<file path="config.mk">
export PLATFORM = ihp-sg13g2
export DESIGN_NAME = serial_uart_bridge_flat
export DESIGN_NICKNAME = d
export VERILOG_FILES = /design/src/rtl/serial_uart_bridge_if.sv /design/src/rtl/serial_uart_bridge.sv /design/src/flat_wrapper.sv
export SDC_FILE = /design/constraint.sdc
export NUM_CORES = 1
export LEC_CHECK = 0
export BUFFER_PORTS_ARGS = -buffer_cell sg13g2_buf_4
export CORE_ASPECT_RATIO = 1.5
export CORE_MARGIN = 20
export CORE_UTILIZATION = 55
export CTS_CLUSTER_SIZE = 5
export DETAILED_ROUTE_END_ITERATION = 12
export PLACE_DENSITY = 0.81
export SYNTH_ARGS = -nofsm -noshare
export SYNTH_HDL_FRONTEND = slang
export SYNTH_SLANG_ARGS = --single-unit
</file>
<file path="constraint.sdc">
create_clock -name clock -period 1.4 [get_ports clock]
set_input_delay 0.14 -clock clock [delete_from_list [all_inputs] [get_ports clock]]
set_output_delay 0.14 -clock clock [all_outputs]
set_load 0.005 [all_outputs]
</file>
<file path="src/rtl/serial_uart_bridge_if.sv">
// serial_uart_bridge_if: processor-side bus of the buffered UART bridge.
// slave is the bridge side, master is the datapath side.
interface serial_uart_bridge_if;
  logic [7:0] tx_data_in;
  logic       tx_wren_in;
  logic       tx_ready_out;
  logic [7:0] rx_data_out;
  logic       rx_valid_out;
  logic       rx_rden_in;
  logic       err_clr_in;
  logic       rx_overrun_out;
  logic       rx_frame_err_out;

  modport slave (
    input  tx_data_in,
    input  tx_wren_in,
    output tx_ready_out,
    output rx_data_out,
    output rx_valid_out,
    input  rx_rden_in,
    input  err_clr_in,
    output rx_overrun_out,
    output rx_frame_err_out
  );

  modport master (
    output tx_data_in,
    output tx_wren_in,
    input  tx_ready_out,
    input  rx_data_out,
    input  rx_valid_out,
    output rx_rden_in,
    output err_clr_in,
    input  rx_overrun_out,
    input  rx_frame_err_out
  );
endinterface

</file>
<file path="src/rtl/serial_uart_bridge.sv">
// serial_uart_bridge: FIFO-buffered UART endpoint for the data_memory serial port.
// Define SERIAL_PARITY_EN for 8E1 frames (even parity); default is 8N1.
module serial_uart_bridge #(
  parameter int CLKS_PER_BIT = 434,
  parameter int FIFO_DEPTH   = 8
) (
  input  logic clock,
  input  logic reset,
  serial_uart_bridge_if.slave bus,
  output logic uart_txd_out,
  input  logic uart_rxd_in
);
  localparam int AW = $clog2(FIFO_DEPTH);
  localparam int TW = $clog2(CLKS_PER_BIT);
  localparam logic [TW-1:0] T_LAST = TW'(CLKS_PER_BIT - 1);
  localparam logic [TW-1:0] T_HALF = TW'(CLKS_PER_BIT / 2 - 1);
  localparam logic [TW-1:0] T_ONE  = TW'(1);
  localparam logic [AW:0]   P_ONE  = (AW+1)'(1);
  localparam logic [AW:0]   P_MSB  = {1'b1, {AW{1'b0}}};

`ifdef SERIAL_PARITY_EN
  typedef enum logic [2:0] {
    ST_IDLE, ST_START, ST_DATA, ST_PAR, ST_STOP
  } uart_state_t;
`else
  typedef enum logic [2:0] {
    ST_IDLE, ST_START, ST_DATA, ST_STOP
  } uart_state_t;
`endif

  // TX FIFO
  logic [7:0]  tx_mem [FIFO_DEPTH];
  logic [AW:0] tx_wr;
  logic [AW:0] tx_rd;
  logic        tx_full;
  logic        tx_empty;
  logic        tx_push;
  logic        tx_pop;
  logic [7:0]  tx_head;

  uart_state_t tx_state;
  logic [TW-1:0] tx_timer;
  logic [2:0]  tx_bit;
  logic [7:0]  tx_shift;
  logic        tx_tick;
`ifdef SERIAL_PARITY_EN
  logic        tx_par;
`endif

  assign tx_empty = tx_wr == tx_rd;
  assign tx_full  = (tx_wr ^ tx_rd) == P_MSB;
  assign tx_push  = bus.tx_wren_in && !tx_full;
  assign tx_pop   = (tx_state == ST_IDLE) && !tx_empty;
  assign tx_head  = tx_mem[tx_rd[AW-1:0]];
  assign tx_tick  = tx_timer == T_LAST;
  assign bus.tx_ready_out = !tx_full;

  always_ff @(posedge clock) begin
    if (reset) begin
      tx_wr <= '0;
      tx_rd <= '0;
    end else begin
      if (tx_push) tx_wr <= tx_wr + P_ONE;
      if (tx_pop)  tx_rd <= tx_rd + P_ONE;
    end
  end

  always_ff @(posedge clock) begin
    if (tx_push) tx_mem[tx_wr[AW-1:0]] <= bus.tx_data_in;
  end

  // txd follows the state one cycle late, which gives the 2-edge start latency
  always_ff @(posedge clock) begin
    if (reset) begin
      tx_state     <= ST_IDLE;
      tx_timer     <= '0;
      tx_bit       <= '0;
      tx_shift     <= '0;
      uart_txd_out <= 1'b1;
`ifdef SERIAL_PARITY_EN
      tx_par       <= 1'b0;
`endif
    end else begin
      tx_timer <= tx_tick ? '0 : tx_timer + T_ONE;
      unique case (tx_state)
        ST_IDLE: begin
          uart_txd_out <= 1'b1;
          tx_timer     <= '0;
          if (!tx_empty) begin
            tx_shift <= tx_head;
`ifdef SERIAL_PARITY_EN
            tx_par   <= ^tx_head;
`endif
            tx_state <= ST_START;
          end
        end
        ST_START: begin
          uart_txd_out <= 1'b0;
          if (tx_tick) begin
            tx_bit   <= '0;
            tx_state <= ST_DATA;
          end
        end
        ST_DATA: begin
          uart_txd_out <= tx_shift[0];
          if (tx_tick) begin
            tx_shift <= {1'b0, tx_shift[7:1]};
            tx_bit   <= tx_bit + 3'd1;
            if (tx_bit == 3'd7) begin
`ifdef SERIAL_PARITY_EN
              tx_state <= ST_PAR;
`else
              tx_state <= ST_STOP;
`endif
            end
          end
        end
`ifdef SERIAL_PARITY_EN
        ST_PAR: begin
          uart_txd_out <= tx_par;
          if (tx_tick) tx_state <= ST_STOP;
        end
`endif
        ST_STOP: begin
          uart_txd_out <= 1'b1;
          if (tx_tick) tx_state <= ST_IDLE;
        end
        default: tx_state <= ST_IDLE;
      endcase
    end
  end

  // RX synchroniser and FSM
  logic rx_s1;
  logic rx_s2;

  always_ff @(posedge clock) begin
    if (reset) begin
      rx_s1 <= 1'b1;
      rx_s2 <= 1'b1;
    end else begin
      rx_s1 <= uart_rxd_in;
      rx_s2 <= rx_s1;
    end
  end

  uart_state_t rx_state;
  logic [TW-1:0] rx_timer;
  logic [2:0]  rx_bit;
  logic [7:0]  rx_shift;
  logic        rx_tick;
  logic        rx_done;
  logic        rx_good;
  logic        rx_push;
  logic        rx_ferr_ev;
`ifdef SERIAL_PARITY_EN
  logic        rx_par;
`endif

  assign rx_tick = rx_timer == T_LAST;
  assign rx_done = (rx_state == ST_STOP) && rx_tick;
`ifdef SERIAL_PARITY_EN
  assign rx_good = rx_s2 && !(^rx_shift ^ rx_par);
`else
  assign rx_good = rx_s2;
`endif
  assign rx_push    = rx_done && rx_good;
  assign rx_ferr_ev = rx_done && !rx_good;

  always_ff @(posedge clock) begin
    if (reset) begin
      rx_state <= ST_IDLE;
      rx_timer <= '0;
      rx_bit   <= '0;
      rx_shift <= '0;
`ifdef SERIAL_PARITY_EN
      rx_par   <= 1'b0;
`endif
    end else begin
      rx_timer <= rx_tick ? '0 : rx_timer + T_ONE;
      unique case (rx_state)
        ST_IDLE: begin
          rx_timer <= '0;
          if (!rx_s2) rx_state <= ST_START;
        end
        ST_START: begin
          if (rx_timer == T_HALF) begin
            rx_timer <= '0;
            rx_bit   <= '0;
            rx_state <= rx_s2 ? ST_IDLE : ST_DATA;
          end
        end
        ST_DATA: begin
          if (rx_tick) begin
            rx_shift <= {rx_s2, rx_shift[7:1]};
            rx_bit   <= rx_bit + 3'd1;
            if (rx_bit == 3'd7) begin
`ifdef SERIAL_PARITY_EN
              rx_state <= ST_PAR;
`else
              rx_state <= ST_STOP;
`endif
            end
          end
        end
`ifdef SERIAL_PARITY_EN
        ST_PAR: begin
          if (rx_tick) begin
            rx_par   <= rx_s2;
            rx_state <= ST_STOP;
          end
        end
`endif
        ST_STOP: begin
          if (rx_tick) rx_state <= ST_IDLE;
        end
        default: rx_state <= ST_IDLE;
      endcase
    end
  end

  // RX FIFO: a pop in the same cycle frees room for a push into a full FIFO
  logic [7:0]  rx_mem [FIFO_DEPTH];
  logic [AW:0] rx_wr;
  logic [AW:0] rx_rd;
  logic        rx_full;
  logic        rx_empty;
  logic        rx_pop;
  logic        rx_wen;
  logic        rx_ovr_ev;

  assign rx_empty  = rx_wr == rx_rd;
  assign rx_full   = (rx_wr ^ rx_rd) == P_MSB;
  assign rx_pop    = bus.rx_rden_in && !rx_empty;
  assign rx_wen    = rx_push && (!rx_full || rx_pop);
  assign rx_ovr_ev = rx_push && rx_full && !rx_pop;

  assign bus.rx_valid_out = !rx_empty;
  assign bus.rx_data_out  = rx_empty ? 8'h00 : rx_mem[rx_rd[AW-1:0]];

  always_ff @(posedge clock) begin
    if (reset) begin
      rx_wr <= '0;
      rx_rd <= '0;
    end else begin
      if (rx_wen) rx_wr <= rx_wr + P_ONE;
      if (rx_pop) rx_rd <= rx_rd + P_ONE;
    end
  end

  always_ff @(posedge clock) begin
    if (rx_wen) rx_mem[rx_wr[AW-1:0]] <= rx_shift;
  end

  // sticky flags; a new error wins over a simultaneous clear
  logic rx_ovr_q;
  logic rx_ferr_q;

  always_ff @(posedge clock) begin
    if (reset) begin
      rx_ovr_q  <= 1'b0;
      rx_ferr_q <= 1'b0;
    end else begin
      rx_ovr_q  <= (rx_ovr_q && !bus.err_clr_in) || rx_ovr_ev;
      rx_ferr_q <= (rx_ferr_q && !bus.err_clr_in) || rx_ferr_ev;
    end
  end

  assign bus.rx_overrun_out   = rx_ovr_q;
  assign bus.rx_frame_err_out = rx_ferr_q;
endmodule

</file>
<file path="src/flat_wrapper.sv">
// flat-port wrapper written by rule: the top's interface ports become plain ports
module serial_uart_bridge_flat 
#(
  parameter int CLKS_PER_BIT = 434,
  parameter int FIFO_DEPTH   = 8
)
  (clock, reset, uart_txd_out, uart_rxd_in, bus_tx_data_in, bus_tx_wren_in, bus_tx_ready_out, bus_rx_data_out, bus_rx_valid_out, bus_rx_rden_in, bus_err_clr_in, bus_rx_overrun_out, bus_rx_frame_err_out);
  serial_uart_bridge_if bus_i ();
  input  logic clock;
  input  logic reset;
  output logic uart_txd_out;
  input  logic uart_rxd_in;
  input wire logic [$bits(bus_i.tx_data_in)-1:0] bus_tx_data_in;
  input wire logic [$bits(bus_i.tx_wren_in)-1:0] bus_tx_wren_in;
  output wire logic [$bits(bus_i.tx_ready_out)-1:0] bus_tx_ready_out;
  output wire logic [$bits(bus_i.rx_data_out)-1:0] bus_rx_data_out;
  output wire logic [$bits(bus_i.rx_valid_out)-1:0] bus_rx_valid_out;
  input wire logic [$bits(bus_i.rx_rden_in)-1:0] bus_rx_rden_in;
  input wire logic [$bits(bus_i.err_clr_in)-1:0] bus_err_clr_in;
  output wire logic [$bits(bus_i.rx_overrun_out)-1:0] bus_rx_overrun_out;
  output wire logic [$bits(bus_i.rx_frame_err_out)-1:0] bus_rx_frame_err_out;
  assign bus_i.tx_data_in = bus_tx_data_in;
  assign bus_i.tx_wren_in = bus_tx_wren_in;
  assign bus_tx_ready_out = bus_i.tx_ready_out;
  assign bus_rx_data_out = bus_i.rx_data_out;
  assign bus_rx_valid_out = bus_i.rx_valid_out;
  assign bus_i.rx_rden_in = bus_rx_rden_in;
  assign bus_i.err_clr_in = bus_err_clr_in;
  assign bus_rx_overrun_out = bus_i.rx_overrun_out;
  assign bus_rx_frame_err_out = bus_i.rx_frame_err_out;
  serial_uart_bridge #(.CLKS_PER_BIT(CLKS_PER_BIT), .FIFO_DEPTH(FIFO_DEPTH)) u_core (.clock(clock), .reset(reset), .bus(bus_i), .uart_txd_out(uart_txd_out), .uart_rxd_in(uart_rxd_in));
endmodule
</file>
==> results of run 1 <==
## cell type report
type	count	area [sq um]	share of cell area, %
multi-input combinational	488	6940	32.4
clock buffer	49	1500	7.02
clock inverter	7	38.1	0.178
tie	199	1440	6.74
timing repair buffer	146	1650	7.71
sequential	199	9760	45.6
inverter	13	72.6	0.339
## worst min-delay path by stage
stage	endpoint	start	slack (ps)
finish	u_core.rx_rd[3]$_SDFFE_PP0P_	bus_rx_rden_in	50
global route	u_core.tx_wr[1]$_SDFFE_PP0P_	bus_tx_wren_in	30
CTS	u_core.tx_wr[1]$_SDFFE_PP0P_	bus_tx_wren_in	30
detailed placement	u_core.rx_good$_SDFF_PP1_	u_core.rx_s1$_SDFF_PP1_	270
global placement	u_core.rx_good$_SDFF_PP1_	u_core.rx_s1$_SDFF_PP1_	280
floorplan	u_core.rx_s1$_SDFF_PP1_	uart_rxd_in	250
## power by group through the flow
stage | Sequential (mW) | Combinational [mW] | Clock, mW
finish | 8.67 | 1.61 | 5.13
global route | 8.70 | 1.74 | 5.42
CTS | 8.67 | 1.56 | 5.19
detailed placement | 8.73 | 1.51 | 0
global placement | 8.72 | 1.48 | 0
floorplan | 8.61 | 1.28 | 0
## flip-flops by register name (all words and copies together), names as in the netlist, 2 cells and up, named ones only
name and cells:
u_core.rx_mem 64, u_core.tx_mem 64, u_core.rx_timer 9, u_core.tx_timer 9, u_core.rx_shift 8, u_core.tx_shift 8, u_core.rx_rd 4, u_core.rx_wr 4
u_core.tx_rd 4, u_core.tx_wr 4, u_core.rx_bit 3, u_core.tx_bit 3, u_core.rx_state 2, u_core.tx_state 2
## layout by cell type, fill, tap and decap left out, types with 4 or more instances in the layout
| cell type | count |
|---|---|
| nand2_1 | 31 |
| nor3_1 | 7 |
| buf_4 | 37 |
| dfrbpq_2 | 8 |
| inv_1 | 19 |
| nor2b_1 | 8 |
| nand3_1 | 18 |
| buf_2 | 11 |
| xor2_1 | 19 |
| nand4_1 | 23 |
| dfrbpq_1 | 191 |
| tiehi | 199 |
| or3_1 | 10 |
| mux4_1 | 33 |
| buf_1 | 75 |
| nor4_1 | 5 |
| xnor2_1 | 17 |
| buf_16 | 16 |
| dlygate4sd3_1 | 10 |
| buf_8 | 46 |
| nand2b_1 | 13 |
| and2_1 | 11 |
| nor2b_2 | 6 |
| mux2_1 | 139 |
| nor2_1 | 54 |
| or2_1 | 4 |
| nor4_2 | 4 |
| o21ai_1 | 28 |
| a21oi_1 | 35 |
## metrics by stage
stage	TNS [ps]	std cells	utilization, %
final	-22.3	1101	69.8
after global routing	-2180	1101	69.8
after CTS	-16.9	1084	68.7
after detailed placement	-2240	1016	62.8
after global placement	-207	1016	62.8
after floorplan	0	980	-
## layer usage
metal,GRT usage (%),part of all wire [%]
Metal3,10.2,35
Metal2,23.9,62
Metal4,0.207,3.1
Metal5,0,0
## worst reg2reg max path: stages, from the launching register on
cell and delay, ps:
dfrbpq_1 170, nand2b_1 90, or3_1 170, nor4_2 190, buf_2 170, nand4_1 130, buf_4 150, mux2_1 160
## logic make-up (layout without fill, tap and decap cells)
logic type / after synthesis / in the layout / synth area share, %
AOI/OAI and AO/OA: 71 / 71 / 3.81
and+or+nand+nor: 209 / 209 / 10.8
muxes: 172 / 172 / 21.7
other: 1 / 199 / 0.0417
buffers and inverters: 94 / 215 / 4.53
xor gates and xnor gates: 36 / 36 / 3.01
DFF: 199 / 199 / 56.1
## what timing repair did
action	in CTS	in global routing
hold endpoints to repair	66	0
gates resized for setup	22	35
pin swaps	2	21
setup buffers	2	18
setup endpoints to repair	95	128
hold buffers	10	0
==> summary.md, run 1 <==
| Metric | Value |
|---|---|
| Metal4 routed WL | 898 um |
| Max-fanout violation count | 1 |
| Int Pwr | 12.8 mW |
| Family with the most delay on the worst path | multiplexers |
| Synth cell count leaders | 199 x dfrbpq_1, 139 x mux2_1, 57 x nor2_1 |
| Total power | 15.4 mW |
| Hold Crit Class | input pin to flop |
| CTS tree | built |
| Drt drc | 0 |
| Max Freq | 0.705 GHz |
| Initial Util | 56.7% |
| Root Buffer | buf_8 |
| Synth area leaders | dfrbpq_1 56%, mux2_1 15%, mux4_1 7.2% |
| Stages on the worst setup path | 6 |
| Hold slack | 51.3 ps |
| Worst Setup End Kind | primary output |
| Fin crit period | 1420 ps |
| Critical Path RT | 1260 ps |
| Grt ovf | 0 |
| Failing checks | fanout limit, setup timing |
| Logic pwr share | 10.4% |
| P_leak | 747 nW |
| Hold Path Cell Cnt | 4 |
| CP endpoint | bus_rx_data_out[4] |
| Final WL | 29.1 mm |
| Power per cell area | 720 mW/mm^2 |
| Slew Limit Fails | 0 |
| Die Y | 258 um |
| Switch Pwr | 2.62 mW |
| Vias in the first global route | 6512 |
| Yosys top cell area share | 56.1% |
| Max VDD drop | 11800 uV |
| Vias | 6544 |
| CTS clock-pin slew for the worst setup and hold paths | 30 ps |
| Post-DP HPWL | 20.1 mm |
| Worst path slowest cell | mux4_1 |
| Switch share | 17.0% |
| Skew final | 10.4 ps |
| Crit path buffers/inverters | 2 |
| Clock power share | 33.3% |
| Post-route cell area | 0.0214 sq mm |
| Max Cap Violations | 0 |
| Setup ws final | -17.5 ps |
| Initial antenna violation count | 0 |
| # diodes | 0 |
| Post-route ant nets | 0 |
| Worst Path Max Fanout | 4 |
| H-tree depth | 5 |
| Drt wl/cell | 26.4 um |
| Reg power frac | 56.2% |
| Final Setup Violations | 2 |
| Largest net degree at the start of global routing | 17 |
| Ys flop type | dfrbpq_1 |
| Die X | 185 um |
| Yosys warnings | 1 |
| Count leader, synth | dfrbpq_1 |
| Syn Inst Count | 782 |
| Metal3 WL | 10.3 mm |
| Worst skew pair latency | 380 ps |
| Critical path class | flop to primary output |
| First-pass GRT wire length | 44.5 mm |
| Clock buffer depth | 3 |
| Area growth syn-to-layout | 23.2% |
| Synth Area per Inst | 22.2 sq um |
| Reg-to-reg startpoint | u_core.rx_timer[6]$_SDFF_PP0_ |
| # Taps | 0 |
| Core area | 0.0307 sq mm |
| Slew HR | 86.2% |
| Synth Register Bits | 199 |
| First DRT Iteration DRCs | 397 |
| Slack of the worst reg-to-reg path | 30 ps |
| All-layer global routing usage | 8.19% |
| Filler cells | 1245 |
| Netlist Area Pre-Place | 0.0174 sq mm |
| Share of layout cells above drive strength 1 | 12.9% |
| DRT Metal2 WL | 17.9 mm |
| Synth area leader | dfrbpq_1 |
| RSZ-0062 raised after global routing | true |
| Area after DPL | 0.0193 sq mm |
| RD Place Congestion | 0.484 |
| Max stage delay on crit path | 240 ps |
| Pre-CTS setup slack | -86.8 ps |
| Number of CTS-inserted buffers | 49 |
| Worst slew pin tran | 346 ps |
| Fin. Hold Viols | 0 |
| Core Rows | 56 |
| Nets | 1110 |
| CP Launch Type | flop |
| Sequential share of the synthesized area | 56.1% |
| DIE AREA | 0.0477 sq mm |
| Top-level I/O count | 27 |
| Distinct cells, synth | 34 |
| # clock sinks | 199 |
| First-pass detailed-route iteration total | 4 |
| Worst Path Arrival | 1280 ps |
| Period utilization | 101% |
| Crit-path cells | buf_8 -> mux4_1 -> nor2b_2 -> a21oi_2 -> nor2_2 -> buf_4 |
| Via density | 5.94 |
| Worst reg2reg path endpoint | u_core.rx_mem[6][5]$_DFFE_PP_ |
| IO buf count | 26 |
| Outcome | finished, violations left |
| R2R cell count | 7 |
No activity file was read; power rests on OpenSTA's default activity.
==> run 2: changes to the inputs <==
- CTS_BUF_LIST: not set -> sg13g2_buf_16
==> summary.md, run 2 (synthesized netlist as in run 1, its figures left out) <==
| Metric | Value |
|---|---|
| Failing checks | fanout limit |
| CP Launch Type | flop |
| Die Y | 258 um (unchanged) |
| First-pass GRT wire length | 45.6 mm (+2.4%) |
| Root Buffer | buf_16 |
| Max stage delay on crit path | 230 ps (about the same) |
| P_leak | 738 nW (-1.2%) |
| Worst Path Max Fanout | 8 (+4) |
| Worst reg2reg path endpoint | u_core.rx_mem[7][4]$_DFFE_PP_ |
| # diodes | 0 (unchanged) |
| Slack of the worst reg-to-reg path | 30 ps (about the same) |
| Stages on the worst setup path | 7 (+1) |
| Total power | 17.4 mW (+13%) |
| Metal3 WL | 10.4 mm (+1.6%) |
| Slew Limit Fails | 0 (unchanged) |
| First-pass detailed-route iteration total | 4 (unchanged) |
| Share of layout cells above drive strength 1 | 11.7% (-1.2 points) |
| Power per cell area | 795 mW/mm^2 (+11%) |
| Grt ovf | 0 (unchanged) |
| Critical path class | flop to flop |
| Clock buffer depth | 3 (unchanged) |
| Fin crit period | 1370 ps (-48.7 ps) |
| CTS clock-pin slew for the worst setup and hold paths | 20 ps (about the same) |
| Critical Path RT | 1560 ps (+300 ps) |
| CP endpoint | u_core.rx_mem[7][4]$_DFFE_PP_ |
| Family with the most delay on the worst path | simple AND/OR/NAND/NOR gates |
| Die X | 185 um (unchanged) |
| Max Freq | 0.731 GHz (+3.6%) |
| RD Place Congestion | 0.484 (unchanged) |
| Worst Path Arrival | 1530 ps (+250 ps) |
| Core Rows | 56 (unchanged) |
| Slew HR | 86.0% (-0.23 points) |
| Reg-to-reg startpoint | u_core.rx_timer[3]$_SDFF_PP0_ |
| Worst Setup End Kind | flop |
| All-layer global routing usage | 8.37% (+0.18 points) |
| Period utilization | 97.8% (-3.5 points) |
| Worst Setup SP | u_core.rx_timer[3]$_SDFF_PP0_ |
| DIE AREA | 0.0477 sq mm (unchanged) |
| Nets | 1091 (-1.7%) |
| Final WL | 29.9 mm (+2.7%) |
| Number of CTS-inserted buffers | 49 (unchanged) |
| Max-fanout violation count | 1 (unchanged) |
| Worst slew pin tran | 352 ps (+5.82 ps) |
| Crit-path cells | nand2b_2 -> or3_1 -> nor4_2 -> buf_1 -> and4_2 -> buf_8 -> mux2_1 |
| IO buf count | 26 (unchanged) |
| Filler cells | 1198 (-3.8%) |
| Top-level I/O count | 27 (unchanged) |
| Metal4 routed WL | 1.27 mm (+42%) |
| First DRT Iteration DRCs | 387 (-2.5%) |
| Initial antenna violation count | 0 (unchanged) |
| Core area | 0.0307 sq mm (unchanged) |
| Final Setup Violations | 0 (-2) |
| Skew final | 6.85 ps (-3.57 ps) |
| Vias | 6519 (-0.38%) |
| Largest net degree at the start of global routing | 17 (unchanged) |
| RSZ-0062 raised after global routing | true |
| Most frequent cells in the layout | 199 x tiehi, 197 x dfrbpq_1, 139 x mux2_1 |
| Fin. Hold Viols | 0 (unchanged) |
| Worst path slowest cell | and4_2 |
| Worst skew pair latency | 290 ps (-90 ps) |
| Max Cap Violations | 0 (unchanged) |
| DRT Metal2 WL | 18.2 mm (+1.5%) |
| Drt drc | 0 (unchanged) |
| Vias in the first global route | 6615 (+1.6%) |
| R2R cell count | 7 (unchanged) |
| Fin Setup TNS | 0 ps (+22.3 ps) |
| Outcome | finished, violations left |
| Sequential cell area | 0.00975 sq mm (-0.11%) |
| Crit path buffers/inverters | 2 (unchanged) |
| # Taps | 0 (unchanged) |
| Multi-input gate area | 0.00692 sq mm (-0.31%) |
| Drt wl/cell | 27.6 um (+4.5%) |
| Via density | 6.02 (+1.4%) |
| Hold Crit Class | input pin to flop |
| Post-CTS Hold Buffers | 0 (-10) |
| Post-route ant nets | 0 (unchanged) |
| H-tree depth | 5 (unchanged) |
| # clock sinks | 199 (unchanged) |
| CTS tree | built |
| Initial Util | 56.7% (unchanged) |
| Area growth syn-to-layout | 25.6% |
| Most common cell after layout, fill and taps aside | tiehi |
| Max VDD drop | 10300 uV (-13%) |
| Post-DP HPWL | 20.1 mm (unchanged) |
[run 2: cell types whose count changed in the layout (fill, tap and decap cells not counted), sizes merged]
cell | before | now
dlygate4sd3 | 10 | 0
buf | 185 | 176
[run 2: how the worst min path moves through the flow]
| stage | start | to | slack (ps) | cells after the start |
|---|---|---|---|---|
| final | uart_rxd_in | u_core.rx_s1$_SDFF_PP1_ | 40 | 2 |
| after detailed placement | u_core.rx_s1$_SDFF_PP1_ | u_core.rx_good$_SDFF_PP1_ | 270 | 1 |
| after floorplan | uart_rxd_in | u_core.rx_s1$_SDFF_PP1_ | 250 | 1 |
| after global placement | u_core.rx_s1$_SDFF_PP1_ | u_core.rx_good$_SDFF_PP1_ | 280 | 1 |
| after global routing | uart_rxd_in | u_core.rx_s1$_SDFF_PP1_ | 10 | 2 |
| after CTS | uart_rxd_in | u_core.rx_s1$_SDFF_PP1_ | 20 | 2 |
[run 2: cell type report]
class / count / share of cell area [%]
multi-input combinational: 488 / 31.7
inverter: 13 / 0.324
clock inverter: 7 / 0.175
timing repair buffer: 127 / 6.33
clock buffer: 49 / 10.2
tie: 199 / 6.62
sequential: 199 / 44.7
[run 2: metal layers]
metal   track usage, %  share of wire (%)
Metal2            24.4                 61
Metal3            10.5                 35
Metal4           0.226                4.3
Metal5               0                  0
[run 2: report_power, final]
part	internal [mW]	switching [mW]
Clock	5.08	2.03
Combinational	0.924	0.645
Sequential	8.44	0.233
[run 2: what timing repair did]
| item | 4_1_cts | 5_1_grt |
|---|---|---|
| setup endpoints to repair | 104 | 125 |
| cloned | 0 | 0 |
| setup buffers | 3 | 8 |
| resized for setup | 13 | 27 |
| pin swaps | 3 | 10 |
[run 2: through the flow]
step	hold WS [ps]	worst slack, ps	utilization [%]	std cells	cell area, sq um
floorplan	245	91.7	-	980	18800
global placement	276	-34.5	62.8	1016	19300
detailed placement	274	-86.8	62.8	1016	19300
CTS	18.8	-5.56	70.4	1075	21600
global route	10.9	-51.7	71.1	1082	21800
finish	38.2	31.2	71.1	1082	21800
==> run 3: changes to the inputs <==
- ABC_AREA: not set -> 1
==> summary.md, run 3 <==
| Metric | Value |
|---|---|
| # diodes | 0 (unchanged) |
| Most frequent cells in the layout | 207 x nand2_1, 199 x tiehi, 191 x dfrbpq_1 |
| First-pass GRT wire length | 54.3 mm (+19%) |
| Max VDD drop | 10400 uV (+0.87%) |
| Via density | 5.93 (-1.6%) |
| Family with the most delay on the worst path | simple AND/OR/NAND/NOR gates |
| Netlist Area Pre-Place | 0.0180 sq mm (+3.8%) |
| RD Place Congestion | 0.509 (+5.3%) |
| Synth Register Bits | 199 (unchanged) |
| Synth cell count leaders | 222 x nand2_1, 199 x dfrbpq_1, 162 x o21ai_1 |
| Distinct cells, synth | 28 (-18%) |
| Max-fanout violation count | 1 (unchanged) |
| Synth area leaders | dfrbpq_1 54%, nand2_1 8.9%, o21ai_1 8.1% |
| Period utilization | 108% (+9.8 points) |
| Core Rows | 57 (+1.8%) |
| First-pass detailed-route iteration total | 5 (+1) |
| Largest net degree at the start of global routing | 17 (unchanged) |
| Initial Util | 56.8% (+0.19 points) |
| Vias | 9051 (+39%) |
| Final Setup Violations | 27 (+27) |
| Critical Path RT | 1580 ps (+20 ps) |
| Worst Path Arrival | 1680 ps (+150 ps) |
| P_leak | 715 nW (-3.1%) |
| Reg power frac | 48.8% (-1.2 points) |
| R2R cell count | 11 (+4) |
| Count leader, synth | nand2_1 |
| Max Cap Violations | 0 (unchanged) |
| Crit-path cells | inv_4 -> nand2_2 -> nor3_2 -> nand4_1 -> buf_2 -> nor3_2 -> buf_8 -> nand2_2 -> buf_1 -> nand2_2 -> nand2_1 |
| Final WL | 35.7 mm (+20%) |
| Worst slew pin tran | 296 ps (-56.3 ps) |
| Slack of the worst reg-to-reg path | -110 ps (-140 ps) |
| Core area | 0.0318 sq mm (+3.5%) |
| Top-level I/O count | 27 (unchanged) |
| CP endpoint | u_core.rx_mem[6][7]$_DFFE_PP_ |
| IO buf count | 26 (unchanged) |
| Switch Pwr | 3.40 mW (+17%) |
| Final Util | 72.6% (+1.5 points) |
| Crit path buffers/inverters | 4 (+2) |
| Fin crit period | 1510 ps (+137 ps) |
| Drt drc | 0 (unchanged) |
| CP most frequent cell | nand2_2 |
| Die Y | 262 um (+1.6%) |
| Post-route ant nets | 0 (unchanged) |
| Initial antenna violation count | 0 (unchanged) |
| Stages on the worst setup path | 11 (+4) |
| Nets | 1536 (+41%) |
| Share of layout cells above drive strength 1 | 12.7% (+0.97 points) |
| Slew HR | 88.2% (+2.2 points) |
| All-layer global routing usage | 9.35% (+0.98 points) |
| DIE AREA | 0.0492 sq mm (+3.1%) |
| First DRT Iteration DRCs | 666 (+72%) |
| Critical path class | flop to flop |
| Final Non-Filler Cells | 1527 (+41%) |
| # clock sinks | 199 (unchanged) |
| Worst reg2reg path endpoint | u_core.rx_mem[6][7]$_DFFE_PP_ |
| Placed Cells | 1433 (+41%) |
| Fin Setup TNS | -907 ps (-907 ps) |
| Post-DP HPWL | 24.8 mm (+23%) |
| Synth area leader | dfrbpq_1 |
| Yosys warnings | 1 (unchanged) |
| Skew final | 9.55 ps (+2.71 ps) |
| Setup ws final | -105 ps (-137 ps) |
| Reg-to-reg startpoint | u_core.rx_timer[6]$_SDFF_PP0_ |
| Filler cells | 1366 (+14%) |
| Hold Path Cell Cnt | 2 (unchanged) |
| Worst path slowest cell | dfrbpq_2 |
| Max stage delay on crit path | 200 ps (-30 ps) |
| Vias in the first global route | 8311 (+26%) |
| Ys flop type | dfrbpq_1 |
| Yosys top cell area share | 54.0% (-2.1 points) |
| Int Pwr | 14.2 mW (-1.5%) |
| Switch share | 19.3% (+2.5 points) |
| Hold Crit Class | input pin to flop |
| Logic pwr share | 10.9% (+1.9 points) |
| Grt ovf | 0 (unchanged) |
| # Taps | 0 (unchanged) |
| Slew Limit Fails | 0 (unchanged) |
| Drt wl/cell | 23.4 um (-15%) |
| Outcome | finished, violations left |
| RSZ-0062 raised after global routing | true |
| Fin. Hold Viols | 0 (unchanged) |
| CTS clock-pin slew for the worst setup and hold paths | 20 ps (about the same) |
| Number of CTS-inserted buffers | 49 (unchanged) |
| CP Launch Type | flop |
| Worst Setup SP | u_core.rx_timer[6]$_SDFF_PP0_ |
| Root Buffer | buf_16 |
| Power per cell area | 766 mW/mm^2 (-3.8%) |
| Most common cell after layout, fill and taps aside | nand2_1 |
| Syn Inst Count | 1169 (+49%) |
| Worst Path Max Fanout | 8 (unchanged) |
| CTS tree | built |
| Failing checks | fanout limit, setup timing |
| Clock power share | 40.4% (-0.6 points) |
| H-tree depth | 5 (unchanged) |
| Synth Area per Inst | 15.4 sq um (-31%) |
| Die X | 188 um (+1.5%) |
| Sequential share of the synthesized area | 54.0% (-2.1 points) |
| Clock buffer depth | 3 (unchanged) |
| Max Freq | 0.664 GHz (-9.1%) |
| Worst skew pair latency | 290 ps (about the same) |
| Worst Setup End Kind | flop |
| Area growth syn-to-layout | 27.7% |
==> run 3: cell count changes in the layout (fill, tap and decap cells not counted), moves of 16 or more <==
cell / change
o21ai_1: +134
nor2_1: +16
nand2b_1: +34
a21oi_1: +25
mux2_1: -131
mux4_1: -33
nand3_1: +52
buf_1: +33
nor3_1: +34
inv_1: +83
nand2_1: +176
nand2_2: +38
==> run 3: final cells by class <==
| type | count | area [sq um] | area share [%] |
|---|---|---|---|
| Multi-Input combinational cell | 800 | 7160 | 31.1 |
| Timing Repair Buffer | 171 | 1850 | 8.01 |
| Clock inverter | 7 | 38.1 | 0.165 |
| Sequential cell | 199 | 9760 | 42.4 |
| Clock buffer | 49 | 2220 | 9.64 |
| Tie cell | 199 | 1440 | 6.26 |
| Inverter | 102 | 577 | 2.50 |
==> run 3: how the worst min path moves through the flow <==
stage	start	endpoint	slack, ps
final	reset	u_core.tx_bit[2]$_SDFFE_PP0P_	50
after global routing	reset	u_core.rx_bit[2]$_SDFFE_PP0P_	20
after CTS	bus_tx_data_in[3]	u_core.tx_mem[6][3]$_DFFE_PP_	30
after detailed placement	u_core.rx_s1$_SDFF_PP1_	u_core.rx_good$_SDFF_PP1_	270
after global placement	u_core.rx_s1$_SDFF_PP1_	u_core.rx_good$_SDFF_PP1_	260
after floorplan	uart_rxd_in	u_core.rx_s1$_SDFF_PP1_	240
==> run 3: layer usage <==
metal	vias up	global-route usage, %	wire (um)
Metal2	4070	27.6	20600
Metal5	-	0	9
Metal1	4513	-	-
Metal4	8	0.671	3400
Metal3	460	11.2	11700
==> run 3: per-stage QoR <==
step	instance area (sq um)	power (mW)	hold WS (ps)	setup slack [ps]
2_1_floorplan	19500	9.98	237	210
3_3_place_gp	20100	10.4	262	109
3_5_place_dp	20100	10.5	268	39.7
4_1_cts	22500	17.6	26.5	2.24
5_1_grt	23100	18.2	25.0	-161
6_report	23100	17.6	46.5	-105
==> run 3: cell families (layout without fill, tap and decap cells) <==
| family | Yosys count | count (layout) | synth area share [%] |
|---|---|---|---|
| compound gates | 242 | 242 | 12.3 |
| other cells | 1 | 199 | 0.0402 |
| mux | 8 | 8 | 0.804 |
| flops | 199 | 199 | 54.0 |
| simple gates | 535 | 535 | 24.7 |
| xor+xnor | 15 | 15 | 1.21 |
| buf+inv | 169 | 329 | 7.03 |
==> run 3: power by group through the flow <==
stage	clock (mW)	combinational, mW	sequential, mW
finish	7.12	1.92	8.60
global route	7.42	2.15	8.63
CTS	7.12	1.88	8.60
detailed placement	0	1.84	8.65
global placement	0	1.80	8.63
floorplan	0	1.41	8.57
==> run 3: what timing repair did <==
item | 4_1_cts | 5_1_grt
endpoints found under the setup margin | 9 | 97
setup buffers | 10 | 30
resized for setup | 21 | 71
hold buffers | 1 | 0
hold endpoints to repair | 1 | 0
pin swaps | 4 | 25
